===== config.mk =====
export PLATFORM = ihp-sg13g2
export DESIGN_NAME = state_uart_tx
export DESIGN_NICKNAME = d
export VERILOG_FILES = /design/src/rtl/state_uart_pkg.sv /design/src/rtl/uart_byte_tx.sv /design/src/rtl/state_uart_tx.sv
export SDC_FILE = /design/constraint.sdc
export NUM_CORES = 1
export LEC_CHECK = 0
export ABC_CLOCK_PERIOD_IN_PS = 1300
export BUFFER_PORTS_ARGS = -buffer_cell sg13g2_buf_2
export CORE_MARGIN = 25
export CORE_UTILIZATION = 50
export DETAILED_ROUTE_END_ITERATION = 6
export PLACE_DENSITY = 0.77
export SYNTH_ARGS = -nofsm -noshare
export SYNTH_HDL_FRONTEND = slang
export SYNTH_HIERARCHICAL = 1
export SYNTH_SLANG_ARGS = --single-unit

===== constraint.sdc =====
create_clock -name clk -period 1.3 [get_ports clk]
set_input_delay 0.26 -clock clk [delete_from_list [all_inputs] [get_ports clk]]
set_output_delay 0.26 -clock clk [all_outputs]
set_load 0.05 [all_outputs]

===== src/rtl/state_uart_pkg.sv =====
// Shared constants, state encodings and frame byte selection for the state UART reporter.
// Optional even-parity bit per byte is enabled with STATE_UART_PARITY_EN.
package state_uart_pkg;

  localparam logic [7:0] HDR_S     = 8'h53;
  localparam logic [7:0] ASCII_0   = 8'h30;
  localparam logic [7:0] EOL       = 8'h0A;
  localparam logic [1:0] LAST_BYTE = 2'd2;

  typedef enum logic [1:0] {
    F_IDLE,
    F_LOAD,
    F_SEND
  } frame_state_e;

  typedef enum logic [2:0] {
    S_IDLE,
    S_START,
    S_DATA,
    S_PARITY,
    S_STOP
  } ser_state_e;

  // Byte idx of the report frame: 'S', ASCII digit of the snapshot, newline.
  function automatic logic [7:0] frame_byte(input logic [1:0] idx, input logic [2:0] snap);
    case (idx)
      2'd0:    frame_byte = HDR_S;
      2'd1:    frame_byte = ASCII_0 + {5'b0, snap};
      default: frame_byte = EOL;
    endcase
  endfunction

endpackage


===== src/rtl/uart_byte_tx.sv =====
// Single-byte UART serializer, LSB first, each bit held DIV clocks.
// STATE_UART_PARITY_EN inserts an even-parity bit between d7 and the stop bit.
module uart_byte_tx
  import state_uart_pkg::*;
#(
  parameter int unsigned DIV = 10
) (
  input  logic       clk,
  input  logic       reset,
  input  logic       start,
  input  logic [7:0] data,
  output logic       line,
  output logic       done,
  output logic       near_done_c
);

  localparam int unsigned CW = (DIV > 1) ? $clog2(DIV) : 1;

  ser_state_e    state_q, state_d;
  logic [CW-1:0] cnt_q, cnt_d;
  logic [2:0]    bit_q, bit_d;
  logic [7:0]    sh_q, sh_d;
  logic          line_q, line_d;
  logic          done_q;
`ifdef STATE_UART_PARITY_EN
  logic          par_q, par_d;
`endif

  logic bit_end_c;
  logic accept_c;

  assign bit_end_c   = (cnt_q == CW'(DIV - 1));
  // One cycle ahead of done so the registered pulse lands on the last stop cycle.
  assign near_done_c = (state_q == S_STOP) && (cnt_q == CW'(DIV - 2));
  // A new byte may follow the stop bit with no idle gap.
  assign accept_c    = start && ((state_q == S_IDLE) || ((state_q == S_STOP) && bit_end_c));

  always_comb begin
    state_d = state_q;
    cnt_d   = cnt_q;
    bit_d   = bit_q;
    sh_d    = sh_q;
    line_d  = line_q;
`ifdef STATE_UART_PARITY_EN
    par_d   = par_q;
`endif
    case (state_q)
      S_IDLE: begin
        cnt_d  = '0;
        line_d = 1'b1;
      end
      S_START: begin
        if (bit_end_c) begin
          cnt_d   = '0;
          state_d = S_DATA;
          bit_d   = 3'd0;
          line_d  = sh_q[0];
          sh_d    = {1'b0, sh_q[7:1]};
        end else begin
          cnt_d = cnt_q + CW'(1);
        end
      end
      S_DATA: begin
        if (bit_end_c) begin
          cnt_d = '0;
          if (bit_q == 3'd7) begin
`ifdef STATE_UART_PARITY_EN
            state_d = S_PARITY;
            line_d  = par_q;
`else
            state_d = S_STOP;
            line_d  = 1'b1;
`endif
          end else begin
            bit_d  = bit_q + 3'd1;
            line_d = sh_q[0];
            sh_d   = {1'b0, sh_q[7:1]};
          end
        end else begin
          cnt_d = cnt_q + CW'(1);
        end
      end
      S_PARITY: begin
`ifdef STATE_UART_PARITY_EN
        if (bit_end_c) begin
          cnt_d   = '0;
          state_d = S_STOP;
          line_d  = 1'b1;
        end else begin
          cnt_d = cnt_q + CW'(1);
        end
`else
        cnt_d   = '0;
        state_d = S_IDLE;
        line_d  = 1'b1;
`endif
      end
      S_STOP: begin
        if (bit_end_c) begin
          cnt_d   = '0;
          state_d = S_IDLE;
          line_d  = 1'b1;
        end else begin
          cnt_d = cnt_q + CW'(1);
        end
      end
      default: begin
        cnt_d   = '0;
        state_d = S_IDLE;
        line_d  = 1'b1;
      end
    endcase
    if (accept_c) begin
      state_d = S_START;
      cnt_d   = '0;
      line_d  = 1'b0;
      sh_d    = data;
`ifdef STATE_UART_PARITY_EN
      par_d   = ^data;
`endif
    end
  end

  always_ff @(posedge clk or negedge reset) begin
    if (!reset) begin
      state_q <= S_IDLE;
      cnt_q   <= '0;
      bit_q   <= 3'd0;
      sh_q    <= 8'h00;
      line_q  <= 1'b1;
      done_q  <= 1'b0;
`ifdef STATE_UART_PARITY_EN
      par_q   <= 1'b0;
`endif
    end else begin
      state_q <= state_d;
      cnt_q   <= cnt_d;
      bit_q   <= bit_d;
      sh_q    <= sh_d;
      line_q  <= line_d;
      done_q  <= near_done_c;
`ifdef STATE_UART_PARITY_EN
      par_q   <= par_d;
`endif
    end
  end

  assign line = line_q;
  assign done = done_q;

endmodule


===== src/rtl/state_uart_tx.sv =====
// Reports every change of the 3-bit detected state as "S<digit>\n" over UART.
// Define STATE_UART_PARITY_EN for an even-parity bit in every byte.
module state_uart_tx
  import state_uart_pkg::*;
#(
  parameter int unsigned CLK_HZ = 12000000,
  parameter int unsigned BAUD   = 9600
) (
  input  logic       clk,
  input  logic       reset,
  input  logic [2:0] state,
  input  logic       send_req,
  output logic       txd,
  output logic       busy,
  output logic       frame_done
);

  localparam int unsigned DIV = CLK_HZ / BAUD;

  frame_state_e fsm_q, fsm_d;
  logic [1:0]   idx_q, idx_d;
  logic [2:0]   snap_q, snap_d;
  logic [2:0]   reported_q, reported_d;
  logic         pending_q, pending_d;
  logic         force_q, force_d;
  logic         busy_q, busy_d;
  logic         frame_done_q, frame_done_d;

  logic         ser_start_c;
  logic [7:0]   ser_data_c;
  logic         ser_line;
  logic         ser_done;
  logic         ser_near_done_c;

  uart_byte_tx #(
    .DIV(DIV)
  ) u_byte_tx (
    .clk        (clk),
    .reset      (reset),
    .start      (ser_start_c),
    .data       (ser_data_c),
    .line       (ser_line),
    .done       (ser_done),
    .near_done_c(ser_near_done_c)
  );

  // force_q keeps a report request alive so a state that wanders back cannot cancel it.
  always_comb begin
    fsm_d        = fsm_q;
    idx_d        = idx_q;
    snap_d       = snap_q;
    reported_d   = reported_q;
    busy_d       = busy_q;
    frame_done_d = 1'b0;
    force_d      = force_q | send_req;
    pending_d    = (state != reported_q) | send_req | force_q;
    ser_start_c  = 1'b0;
    ser_data_c   = HDR_S;
    case (fsm_q)
      F_IDLE: begin
        if (pending_q) begin
          ser_start_c = 1'b1;
          busy_d      = 1'b1;
          fsm_d       = F_LOAD;
        end
      end
      F_LOAD: begin
        snap_d     = state;
        reported_d = state;
        pending_d  = send_req;
        force_d    = send_req;
        idx_d      = 2'd0;
        fsm_d      = F_SEND;
      end
      F_SEND: begin
        frame_done_d = (idx_q == LAST_BYTE) && ser_near_done_c;
        if (ser_done) begin
          if (idx_q == LAST_BYTE) begin
            busy_d = 1'b0;
            fsm_d  = F_IDLE;
          end else begin
            idx_d       = idx_q + 2'd1;
            ser_start_c = 1'b1;
            ser_data_c  = frame_byte(idx_q + 2'd1, snap_q);
          end
        end
      end
      default: fsm_d = F_IDLE;
    endcase
  end

  always_ff @(posedge clk or negedge reset) begin
    if (!reset) begin
      fsm_q        <= F_IDLE;
      idx_q        <= 2'd0;
      snap_q       <= 3'd0;
      reported_q   <= 3'd0;
      pending_q    <= 1'b0;
      force_q      <= 1'b0;
      busy_q       <= 1'b0;
      frame_done_q <= 1'b0;
    end else begin
      fsm_q        <= fsm_d;
      idx_q        <= idx_d;
      snap_q       <= snap_d;
      reported_q   <= reported_d;
      pending_q    <= pending_d;
      force_q      <= force_d;
      busy_q       <= busy_d;
      frame_done_q <= frame_done_d;
    end
  end

  assign txd        = ser_line;
  assign busy       = busy_q;
  assign frame_done = frame_done_q;

endmodule


Word level (Yosys, flattened, before mapping)
Cells that the tools add are included.
Operators by class
  $add $sub $neg: 4
  equal/unequal tests: 24
  muxes and demuxes: 45
  bitwise logic cells: 3
  reductions and logical operators: 20
Operator list (count)
  $mux 11: 3
  $mux 8: 4
  $eq 11x11->1 const B: 2
  $mux 3: 7
  $mux 7: 3
  $pmux 8 s2: 1
  $mux 1: 14
  $pmux 7 s2: 1
  $ne 3x1->1 const B: 4
  $pmux 3 s4: 1
  $reduce_and 4->1: 3
  $add 11x1->11 const B: 1
  $mux 2: 5
  $reduce_and 3->1: 3
  $ne 2x1->1 const B: 4
  $ne 2x2->1 const B: 4
  $add 6x3->7 const A: 1
  $eq 3x3->1 const B: 2
  $pmux 2 s3: 1
  $pmux 3 s2: 1
  $reduce_bool 2->1: 3
  $reduce_and 5->1: 1
  $eq 2x1->1 const B: 2
  $eq 2x2->1 const B: 2
  16 further kinds: 23
Word-level totals
  flip-flop bits (word level): 38
  input port bits: 6
  output and inout port bits: 3

Longest topological paths before layout
Gate-level depths: netlist of the first run.
  depth after elaboration: 7
  depth in mapped cells: 10

By module
The synthesis of the first run kept the hierarchy.
Modules (own cells, without submodules)
  uart_byte_tx: times used 1, cells an instance 138, area an instance 2505.6 µm²
  state_uart_tx: times used 1, cells an instance 61, area an instance 1045.1 µm²

Worst setup path before layout of the first run
OpenSTA, ideal clock, no wires.
  kind: reg-to-reg
  start point: reg idx_q[0]
  end point: reg u_byte_tx.sh_q[1]
  arrival time: 1.112 ns
  required time: 1.182 ns
  slack: 0.070 ns
  cell stages (with the launch flop): 10
  buffers on the path: 2
  clock period less this slack: 1.230 ns
  cells stage by stage: dfrbpq_1 -> buf_4 -> nand2b_1 -> nand2b_1 -> a21oi_1 -> nand2_1 -> nor4_1 -> a21oi_1 -> buf_1 -> mux2_1
On the way
  word-level cells in the longest chain between the ends: 7
  elaborated cells between the ends (all ways): 18
  those cells by class: 1 x add/sub; 5 x eq/ne; 8 x mux; 4 x reduce/logical
RTL lines
  start: declaration: line state_uart_tx.sv:21  | logic [1:0] idx_q, idx_d;
  start signal: assignment: line state_uart_tx.sv:104  | idx_q <= idx_d;
  $eq 2x2->1 *: line state_uart_tx.sv:78  | if (idx_q == LAST_BYTE) begin
  $mux 1 *: line state_uart_tx.sv:78
  $mux 1 *: line state_uart_tx.sv:77  | if (ser_done) begin
  $pmux 1 s2 *: line state_uart_tx.sv:59  | case (fsm_q)
  via ser_start_c: line state_uart_tx.sv:29  | logic ser_start_c;
  $logic_and 1x1->1 *: line uart_byte_tx.sv:36  | assign accept_c = start && ((state_q == S_IDLE) || ((state_q == S_STOP) && bit_end_c));
  $ne 3x2->1 (no line), or another cell as far along
  $reduce_and 4->1 (no line)
  end signal: assignment: line uart_byte_tx.sv:129  | sh_q <= 8'h00;
  end signal: assignment: line uart_byte_tx.sv:139  | sh_q <= sh_d;
  end: declaration: line uart_byte_tx.sv:22  | logic [7:0] sh_q, sh_d;
The timed path passes the listed nets; every way through them passes the cells marked *.
A chain may end at the register's enable or synchronous reset.

Worst setup path in the final report of the first run
  start point: reg u_byte_tx.cnt_q[8]
  end point: reg u_byte_tx.sh_q[6]
On the way
  word-level cells in the longest chain between the ends: 6
  elaborated cells between the ends (all ways): 10
  those cells by class: 4 x eq/ne; 1 x mux; 5 x reduce/logical
RTL lines
  start: declaration: line uart_byte_tx.sv:20  | logic [CW-1:0] cnt_q, cnt_d;
  start signal: assignment: line uart_byte_tx.sv:137  | cnt_q <= cnt_d;
  $eq 11x11->1 *: line uart_byte_tx.sv:32  | assign bit_end_c = (cnt_q == CW'(DIV - 1));
  $logic_and 1x1->1: line uart_byte_tx.sv:36
  $logic_or 1x1->1: line uart_byte_tx.sv:36
  $logic_and 1x1->1: line uart_byte_tx.sv:36
  $ne 3x2->1 (no line), or another cell as far along
  $reduce_and 4->1 (no line)
Mark *: on every way between the ends. The rest lies on a longest branch, timed or not.

==> run summary, run 1 <==
Sw frac -> 23.43%
Initial antenna violation count -> 0
#FFs+latches synth -> 38
Via Count -> 1422
Commonest non-fill, non-tap cell in the layout -> dfrbpq_1
Multi-input logic area -> 1502 um^2
Crit path top cell by count -> mux2_1
Area post-placement -> 3738 um^2
Period minus WS final -> 1212 ps
Library cells used by synthesis -> 33
Top FF cell, synth -> dfrbpq_1
CP startpoint kind -> flop
First-pass GRT wire length -> 7999 um
Worst slew pin tran -> 203.4 ps
Worst hold start -> send_req
Storage cell area -> 1865 um^2
CP Cell Sequence -> nand2b_2 -> nor4_2 -> nand4_1 -> buf_4 -> buf_1 -> mux2_1 -> mux2_1
Worst path buffer plus inverter count -> 2
Worst R2R Setup Slack -> 90 ps
Die Wd -> 134.3 um
Std cell rows -> 21
Worst flop-to-flop path endpoint -> u_byte_tx/sh_q[6]$_DFFE_PN0P_
Tap cells -> 0
DR pass1 iterations -> 4
Die Y -> 134.3 um
Fraction of layout cells with a size suffix above 1 -> 14.11%
DP HPWL -> 3568 um
IO Count -> 9
Pin count of the biggest net entering global routing -> 9
Gate power share -> 22.8%
Maximum clock path buffer count -> 2
Largest cells by area after synthesis -> dfrbpq_1, mux2_1, nor2_1
Post-Route Skew -> 4.613 ps
P_sw -> 0.0007489 W
Via-to-Cell Ratio -> 5.900
DRC viols -> 0
Peak VDD IR -> 5.440 mV
Max cap viols -> 0
Leak -> 187.7 nW
CTS root buf -> buf_4
Top cell family by delay on the critical path -> simple AND/OR/NAND/NOR gates
Final setup vio count -> 0
Post-DR wirelength/cell -> 20.00 um
Tot Pwr -> 0.003196 W
Place WS -> 38.93 ps
Crit path capture type -> flop
Headroom to the max-slew limit -> 91.89%
PwrDens -> 813.3 nW/um^2
Worst reg2reg path startpoint -> u_byte_tx/cnt_q[8]$_DFF_PN0_
Hold_buf cts -> 0
Worst setup path category -> reg -> reg
Fin crit share -> 93.21%
Hold Crit Class -> in -> reg
Clock power frac -> 15.9%
Worst Hold End -> force_q$_DFF_PN0_
Area Growth Syn to Fin -> 10.68%
Core area -> 6630 um^2
Final WS setup -> 88.22 ps
Post-Synthesis Cell Area -> 3551 um^2
Hold depth -> 3
Arrival time worst endpoint -> 1320 ps
Gr ovfl total -> 0
Critical-path top delay cell -> dfrbpq_1
Layout Nets -> 247
CTS tree -> done
H-Tree Level Count -> 3
Seq pwr share -> 61.3%
Gr usage total -> 3.958%
Syn_nets -> 205
Max-fanout violation count -> 0
Top-area cell type share of the netlist area -> 52.43%
Die area -> 18030 um^2
ANT nets after route -> 0
CTS buffer count -> 9
Clock transition at path regs -> 40 ps
GP Congestion -> 0.4671
Worst path max stage delay -> 200 ps
Mapped Cells -> 199
Pins Over Slew Limit -> 0
Fin area -> 3930 um^2
First DRT Iteration DRCs -> 105
Worst-case reg-to-reg path depth -> 7
Highest-count cells in the layout ignoring fill and taps -> dfrbpq_1, buf_1, inv_1
Starting Density -> 53.56%
Final Hold Viols -> 0
Syn avg cell area -> 17.84 um^2
Largest area contributor in the netlist -> dfrbpq_1
Top achievable clock speed -> 825.2 MHz
Outcome -> completed
CTS Sinks -> 38
Antenna diodes -> 0
Core Util, Final -> 59.28%
Final wirelength -> 4820 um
Sequential element share of the synthesized area -> 52.43%
Worst Path Max Fanout -> 4
Fillers -> 345
Pint -> 0.002447 W
Critical Path RT -> 1410 ps
Worst skew pair latency -> 220 ps
Ys Warns -> 4
Vias in the first global route -> 1421
Port bufs -> 8
flip-flops by register name, indices dropped and copies added (netlist names):
register,count
frame_done,1
idx_q,2
reported_q,3
u_byte_tx/done,1
force_q,1
u_byte_tx/bit_q,3
u_byte_tx/line,1
busy,1
pending_q,1
fsm_q,2
u_byte_tx/cnt_q,11
u_byte_tx/state_q,3
u_byte_tx/sh_q,8
logic make-up after synthesis:
family	after synthesis	synth area share (%)
AOI/OAI and AO/OA	24	6.436
and+or+nand+nor	81	21.21
buffers and inverters	25	5.672
xor gates and xnor gates	14	5.723
muxes	16	8.329
other	1	0.2044
DFF	38	52.43
stage by stage:
| step | setup TNS, ps | instances | hold WS (ps) |
|---|---|---|---|
| floorplan | 0 | 199 | 266.4 |
| global placement | 0 | 227 | 279.6 |
| detailed placement | 0 | 227 | 281.8 |
| CTS | 0 | 238 | 198.3 |
| global route | -52.71 | 241 | 205.9 |
| finish | 0 | 241 | 205.3 |
timing repair:
item,4_1_cts,5_1_grt
setup buffers,0,3
endpoints found under the setup margin,0,13
gates resized for setup,0,6
power groups by stage:
stage	Combinational (W)	Sequential [W]	Clock, W
after floorplan	0.000522	0.00195	0
after global placement	0.000699	0.00197	0
after detailed placement	0.000701	0.00197	0
after CTS	0.000706	0.00195	0.000525
after global routing	0.000798	0.00197	0.000584
final	0.000728	0.00196	0.000509
how the worst max path moves through the flow:
stage	start	slack, ps	endpoint	cells after the start
2_1_floorplan	idx_q[0]$_DFFE_PN0P_	70	u_byte_tx/sh_q[1]$_DFFE_PN0P_	9
3_3_place_gp	fsm_q[1]$_DFFE_PN0P_	70	u_byte_tx/sh_q[2]$_DFFE_PN0P_	8
3_5_place_dp	u_byte_tx/state_q[1]$_DFFE_PN0P_	40	u_byte_tx/bit_q[0]$_DFFE_PN0P_	7
4_1_cts	fsm_q[1]$_DFFE_PN0P_	20	u_byte_tx/sh_q[6]$_DFFE_PN0P_	8
5_1_grt	fsm_q[1]$_DFFE_PN0P_	-20	u_byte_tx/sh_q[6]$_DFFE_PN0P_	8
6_report	u_byte_tx/cnt_q[8]$_DFF_PN0_	90	u_byte_tx/sh_q[6]$_DFFE_PN0P_	7
synth_stat cells (6+ instances only):
cell      instances
a21oi_1           7
dfrbpq_1         38
inv_1            19
mux2_1           13
nand2_1          14
nand2b_1          7
nand3_1          10
nor2_1           17
o21ai_1          13
or2_1             6
xnor2_1           6
xor2_1            8
layout make-up:
class | instances | share of cell area (%)
clock inverter | 2 | 0.2770
multi-input combinational | 135 | 38.23
inverter | 19 | 2.632
tie | 1 | 0.1847
timing repair buffer | 37 | 7.895
sequential | 38 | 47.46
clock buffer | 9 | 3.324
tightest hold or removal path, cell delays in order:
cell and delay [ps]:
buf_2 60, inv_1 40, o21ai_1 40
metal layers:
layer   wire length (um)  vias to the layer above  global-route usage (%)
Metal1                 -                      780                       -
Metal2              2694                      618                   10.28
Metal3              2046                       22                   6.039
Metal4                78                        2                       0
Metal5                 1                        -                       0
(Power assumes the default switching activity.)
==> inputs of run 2 (changes only) <==
CELL_PAD_IN_SITES_DETAIL_PLACEMENT = 0   (was not set)
CELL_PAD_IN_SITES_GLOBAL_PLACEMENT = 1   (was not set)
CORE_UTILIZATION = 45   (was 50)
PLACE_DENSITY = 0.82   (was 0.77)
==> run summary, run 2 (same netlist as run 1, synthesis figures left out) <==
Outcome -> completed (unchanged)
Layout Nets -> 244 (was 247)
Pins Over Slew Limit -> 0 (unchanged)
Metal4 WL -> 26 um (was 78 um)
CTS Sinks -> 38 (unchanged)
Worst R2R Setup Slack -> 100 ps (was 90 ps)
Core Util, Final -> 50.50% (was 59.28%)
GP Congestion -> 0.4554 (was 0.4671)
Critical Path RT -> 1410 ps (about the same)
Final setup vio count -> 0 (unchanged)
DP HPWL -> 3776 um (was 3568 um)
Clock power frac -> 16.3% (was 15.9%)
Hold_buf cts -> 0 (unchanged)
Final WS setup -> 99.48 ps (was 88.22 ps)
Sw frac -> 23.69% (was 23.43%)
Clock transition at path regs -> 40 ps (about the same)
CP Cell Sequence -> or2_1 -> and4_1 -> nand4_1 -> buf_4 -> mux2_1 -> mux2_1 (was nand2b_2 -> nor4_2 -> nand4_1 -> buf_4 -> buf_1 -> mux2_1 -> mux2_1)
CTS buffer count -> 9 (unchanged)
Top reg by flops -> u_byte_tx/cnt_q (unchanged)
Crit path top cell by count -> mux2_1 (unchanged)
Gate power share -> 22.9% (was 22.8%)
Final wirelength -> 5018 um (was 4820 um)
Gr usage total -> 3.951% (was 3.958%)
Worst Path Max Fanout -> 8 (was 4)
Initial antenna violation count -> 0 (unchanged)
CTS tree -> done (unchanged)
Worst setup path startpoint -> u_byte_tx/state_q[1]$_DFFE_PN0P_ (was u_byte_tx/cnt_q[8]$_DFF_PN0_)
Worst setup path category -> reg -> reg (unchanged)
Maximum clock path buffer count -> 2 (unchanged)
Fillers -> 445 (was 345)
Multi-input logic area -> 1486 um^2 (was 1502 um^2)
First DRT Iteration DRCs -> 37 (was 105)
Highest-count cells in the layout ignoring fill and taps -> dfrbpq_1, buf_1, inv_1 (unchanged)
Pin count of the biggest net entering global routing -> 9 (unchanged)
CTS resizes -> 0 (unchanged)
First-pass GRT wire length -> 8604 um (was 7999 um)
Worst flop-to-flop path endpoint -> u_byte_tx/sh_q[5]$_DFFE_PN0P_ (was u_byte_tx/sh_q[6]$_DFFE_PN0P_)
Worst hold start -> send_req (unchanged)
Headroom to the max-slew limit -> 88.43% (was 91.89%)
Antenna diodes -> 0 (unchanged)
Max reg flops -> 11 (unchanged)
Via Count -> 1381 (was 1422)
Crit path capture type -> flop (unchanged)
Fraction of layout cells with a size suffix above 1 -> 12.61% (was 14.11%)
Die area -> 19270 um^2 (was 18030 um^2)
Worst-case reg-to-reg path depth -> 6 (was 7)
Post-DR wirelength/cell -> 21.08 um (was 20.00 um)
Area Growth Syn to Fin -> 9.198% (was 10.68%)
WL Metal2 -> 2761 um (was 2694 um)
Setup bufs post-CTS -> 0 (unchanged)
P_sw -> 0.0007575 W (was 0.0007489 W)
Pint -> 0.002439 W (was 0.002447 W)
Hold Crit Class -> in -> reg (unchanged)
H-Tree Level Count -> 3 (unchanged)
Final Hold Viols -> 0 (unchanged)
Die Wd -> 138.8 um (was 134.3 um)
PwrDens -> 824.5 nW/um^2 (was 813.3 nW/um^2)
DRC viols -> 0 (unchanged)
Worst skew pair latency -> 230 ps (was 220 ps)
Fin crit share -> 92.35% (was 93.21%)
Worst path max stage delay -> 240 ps (was 200 ps)
Post-Route Skew -> 6.082 ps (was 4.613 ps)
Port bufs -> 8 (unchanged)
Metal3 Wirelength -> 2230 um (was 2046 um)
Period minus WS final -> 1201 ps (was 1212 ps)
Max-fanout violation count -> 0 (unchanged)
Max cap viols -> 0 (unchanged)
Starting Density -> 46.24% (was 53.56%)
Arrival time worst endpoint -> 1310 ps (was 1320 ps)
Vias in the first global route -> 1523 (was 1421)
ANT nets after route -> 0 (unchanged)
Largest registers -> u_byte_tx/cnt_q x11, u_byte_tx/sh_q x8 (unchanged)
Place WS -> 64.10 ps (was 38.93 ps)
Commonest non-fill, non-tap cell in the layout -> dfrbpq_1 (unchanged)
IO Count -> 9 (unchanged)
CTS root buf -> buf_4 (unchanged)
Peak VDD IR -> 7.080 mV (was 5.440 mV)
Gr ovfl total -> 0 (unchanged)
Critical-path top delay cell -> dfrbpq_1 (unchanged)
Top achievable clock speed -> 833.0 MHz (was 825.2 MHz)
Std cell rows -> 23 (was 21)
Worst reg2reg path startpoint -> u_byte_tx/state_q[1]$_DFFE_PN0P_ (was u_byte_tx/cnt_q[8]$_DFF_PN0_)
DR pass1 iterations -> 4 (unchanged)
Leak -> 254.0 nW (was 187.7 nW)
Setup crit end -> u_byte_tx/sh_q[5]$_DFFE_PN0P_ (was u_byte_tx/sh_q[6]$_DFFE_PN0P_)
CP startpoint kind -> flop (unchanged)
Storage cell area -> 1862 um^2 (was 1865 um^2)
Tap cells -> 0 (unchanged)
Via-to-Cell Ratio -> 5.803 (was 5.900)
Core area -> 7679 um^2 (was 6630 um^2)
Worst slew pin tran -> 290.1 ps (was 203.4 ps)
Seq pwr share -> 60.7% (was 61.3%)
Die Y -> 138.8 um (was 134.3 um)
-- run 2: worst min path at each step --
stage	to	slack, ps	depth (start not counted)
6_report	force_q$_DFF_PN0_	210	3
3_5_place_dp	u_byte_tx/sh_q[7]$_DFFE_PN0P_	290	2
4_1_cts	force_q$_DFF_PN0_	200	3
2_1_floorplan	u_byte_tx/sh_q[7]$_DFFE_PN0P_	270	2
5_1_grt	force_q$_DFF_PN0_	180	3
3_3_place_gp	u_byte_tx/sh_q[7]$_DFFE_PN0P_	280	2
-- run 2: final cells by class --
class / instances / area share [%]
Clock buffer: 9 / 3.369
Clock inverter: 2 / 0.2808
Inverter: 19 / 2.667
Multi-Input combinational cell: 135 / 38.32
Sequential cell: 38 / 48.01
Tie cell: 1 / 0.1872
Timing Repair Buffer: 34 / 7.160
-- run 2: stage by stage --
stage	instance area, um^2	std cells	total power, W	hold WS, ps	setup TNS (ps)
detailed placement	3716	227	0.002675	285.2	0
global route	3877	238	0.003354	184.2	-0.9307
CTS	3857	238	0.003202	196.5	0
finish	3877	238	0.003197	213.0	0
global placement	3716	227	0.002667	277.5	0
floorplan	3551	199	0.002477	266.4	0
-- run 2: critical path, delay by kind of cell, from the launching register on --
| family | cells | cell delay, ps |
|---|---|---|
| mux | 2 | 240 |
| flops | 1 | 240 |
| buf+inv | 1 | 140 |
| simple gates | 3 | 460 |
-- run 2: power groups by stage --
stage	Sequential (W)	Combinational, W	Clock [W]
2_1_floorplan	0.00195	0.000522	0
4_1_cts	0.00194	0.000719	0.000542
5_1_grt	0.00196	0.000812	0.000586
3_5_place_dp	0.00196	0.000715	0
6_report	0.00194	0.000733	0.000522
3_3_place_gp	0.00196	0.000709	0
-- run 2: layer usage --
layer | vias up | share of wire [%] | GRT usage, %
Metal5 | - | 0 | 0
Metal4 | 0 | 0.52 | 0
Metal3 | 6 | 44 | 6.663
Metal2 | 603 | 55 | 9.437
Metal1 | 772 | - | -
==> inputs of run 3 (changes only) <==
REMOVE_ABC_BUFFERS = 1   (was not set)
SETUP_SLACK_MARGIN = 0.4   (was not set)
==> run summary, run 3 (same netlist as run 1, synthesis figures left out) <==
Starting Density -> 46.24% (unchanged)
GP Congestion -> 0.4563 (was 0.4554)
Max-fanout violation count -> 0 (unchanged)
Fin area -> 4146 um^2 (was 3877 um^2)
Core area -> 7679 um^2 (unchanged)
Worst slew pin tran -> 219.7 ps (was 290.1 ps)
Worst setup path startpoint -> u_byte_tx/cnt_q[8]$_DFF_PN0_ (was u_byte_tx/state_q[1]$_DFFE_PN0P_)
Worst setup path category -> reg -> reg (unchanged)
CTS buffer count -> 9 (unchanged)
Maximum clock path buffer count -> 2 (unchanged)
CTS tree -> done (unchanged)
Final setup vio count -> 0 (unchanged)
Top cell family by delay on the critical path -> simple AND/OR/NAND/NOR gates (unchanged)
Antenna diodes -> 0 (unchanged)
Tap cells -> 0 (unchanged)
Worst path buffer plus inverter count -> 2 (was 1)
PwrDens -> 820.8 nW/um^2 (was 824.5 nW/um^2)
Worst flop-to-flop path endpoint -> u_byte_tx/sh_q[2]$_DFFE_PN0P_ (was u_byte_tx/sh_q[5]$_DFFE_PN0P_)
Layout Nets -> 255 (was 244)
Top reg by flops -> u_byte_tx/cnt_q (unchanged)
DP HPWL -> 3822 um (was 3776 um)
Die Y -> 138.8 um (unchanged)
Commonest non-fill, non-tap cell in the layout -> dfrbpq_1 (unchanged)
Via-to-Cell Ratio -> 5.831 (was 5.803)
Fraction of layout cells with a size suffix above 1 -> 24.50% (was 12.61%)
Clock transition at path regs -> 40 ps (about the same)
Max cap viols -> 0 (unchanged)
Gr usage total -> 4.147% (was 3.951%)
Largest registers -> u_byte_tx/cnt_q x11, u_byte_tx/sh_q x8 (unchanged)
ANT nets after route -> 0 (unchanged)
Period minus WS final -> 1197 ps (was 1201 ps)
Leak -> 241.3 nW (was 254.0 nW)
Die Wd -> 138.8 um (unchanged)
Post-Route Skew -> 4.509 ps (was 6.082 ps)
CP startpoint kind -> flop (unchanged)
Setup TNS -> 0 ps (unchanged)
Top achievable clock speed -> 835.2 MHz (was 833.0 MHz)
Metal4 WL -> 125 um (was 26 um)
Port bufs -> 8 (unchanged)
Critical Path RT -> 1410 ps (about the same)
WL Metal2 -> 3167 um (was 2761 um)
Headroom to the max-slew limit -> 91.24% (was 88.43%)
Worst R2R Setup Slack -> 100 ps (about the same)
Arrival time worst endpoint -> 1310 ps (about the same)
Place WS -> -35.63 ps (was 64.10 ps)
Top Layer Used -> Metal4 (unchanged)
Fin crit share -> 92.10% (was 92.35%)
DR pass1 iterations -> 4 (unchanged)
Post-DR wirelength/cell -> 22.05 um (was 21.08 um)
First DRT Iteration DRCs -> 83 (was 37)
Pins Over Slew Limit -> 0 (unchanged)
Via Count -> 1452 (was 1381)
H-Tree Level Count -> 3 (unchanged)
Std cell rows -> 23 (unchanged)
Crit path capture type -> flop (unchanged)
IO Count -> 9 (unchanged)
CTS root buf -> buf_4 (unchanged)
Pin count of the biggest net entering global routing -> 9 (unchanged)
Outcome -> completed (unchanged)
Highest-count cells in the layout ignoring fill and taps -> dfrbpq_1, buf_1, inv_1 (unchanged)
Peak VDD IR -> 6.614 mV (was 7.080 mV)
Hold Crit Class -> in -> reg (unchanged)
Vias in the first global route -> 1473 (was 1523)
Metal3 Wirelength -> 2197 um (was 2230 um)
Critical path depth -> 7 (was 6)
Worst reg2reg path startpoint -> u_byte_tx/cnt_q[8]$_DFF_PN0_ (was u_byte_tx/state_q[1]$_DFFE_PN0P_)
Final Hold Viols -> 0 (unchanged)
Hold_buf cts -> 0 (unchanged)
Setup crit end -> u_byte_tx/sh_q[2]$_DFFE_PN0P_ (was u_byte_tx/sh_q[5]$_DFFE_PN0P_)
Max reg flops -> 11 (unchanged)
Worst skew pair latency -> 230 ps (about the same)
Area post-placement -> 3720 um^2 (was 3716 um^2)
Gr ovfl total -> 0 (unchanged)
CP Cell Sequence -> nand2b_2 -> nor4_2 -> nand4_1 -> buf_4 -> buf_16 -> mux2_1 -> mux2_1 (was or2_1 -> and4_1 -> nand4_1 -> buf_4 -> mux2_1 -> mux2_1)
Final WS setup -> 102.7 ps (was 99.48 ps)
RSZ-0062 raised after global routing -> yes
Critical-path top delay cell -> nor4_2 (was dfrbpq_1)
Initial antenna violation count -> 0 (unchanged)
Final wirelength -> 5490 um (was 5018 um)
Worst Path Max Fanout -> 6 (was 8)
Crit path top cell by count -> mux2_1 (unchanged)
CTS Sinks -> 38 (unchanged)
Worst path max stage delay -> 200 ps (was 240 ps)
DRC viols -> 0 (unchanged)
First-pass GRT wire length -> 9014 um (was 8604 um)
Worst-case reg-to-reg path depth -> 7 (was 6)
Area Growth Syn to Fin -> 16.76% (was 9.198%)
Die area -> 19270 um^2 (unchanged)
==> run 3: changes by cell type in the layout (fill, tap and decap cells not counted), sizes merged <==
cell | previous run | this run
buf | 43 | 54
==> run 3: how the worst min path moves through the flow <==
stage,from,end,slack [ps],cells after the start
floorplan,u_byte_tx/sh_q[7]$_DFFE_PN0P_,u_byte_tx/sh_q[7]$_DFFE_PN0P_,270,2
global placement,u_byte_tx/sh_q[7]$_DFFE_PN0P_,u_byte_tx/sh_q[7]$_DFFE_PN0P_,280,2
detailed placement,pending_q$_DFF_PN0_,fsm_q[0]$_DFFE_PN0P_,290,1
CTS,send_req,force_q$_DFF_PN0_,200,3
global route,send_req,force_q$_DFF_PN0_,210,3
finish,send_req,pending_q$_DFF_PN0_,210,3
==> run 3: where the power goes <==
| part | switching (W) | internal [W] | total, W |
|---|---|---|---|
| clock network | 0.000264 | 0.000258 | 0.000522 |
| logic | 0.000452 | 0.000470 | 0.000922 |
| registers | 0.000102 | 0.00186 | 0.00196 |
==> run 3: what timing repair did <==
action                     CTS  global route
gates resized for setup     22            14
hold endpoints to repair     0             0
pin swaps                   11             5
setup endpoints to repair   27            35
setup buffers               11             1
==> run 3: final cells by class <==
class                           instances  area [um^2]
Multi-Input combinational cell        135         1550
Clock inverter                          2        10.89
Tie cell                                1        7.258
Fill cell                             433         3533
Inverter                               19        105.2
Clock buffer                            9        130.6
Sequential cell                        38         1874
Timing Repair Buffer                   45        468.1
==> run 3: worst reg2reg max path, delay by kind of cell (launching register included) <==
kind                   cells  stage delay (ps)
buffers and inverters      2              210
DFF                        1              190
muxes                      2              250
and+or+nand+nor            3              450
==> run 3: stage by stage <==
stage          instances  power [W]  utilization, %  hold slack [ps]
2_1_floorplan        193   0.002459               -            266.4
3_3_place_gp         226   0.002676           48.44            282.9
3_5_place_dp         226   0.002688           48.44            291.2
4_1_cts              248   0.003328           53.17            195.1
5_1_grt              249   0.003573           53.99            209.2
6_report             249   0.003403           53.99            205.6
==> run 3: layer usage <==
metal	track usage, %	vias up
Metal2	11.36	629
Metal3	5.864	29
Metal5	0	-
Metal4	0	0
Metal1	-	794
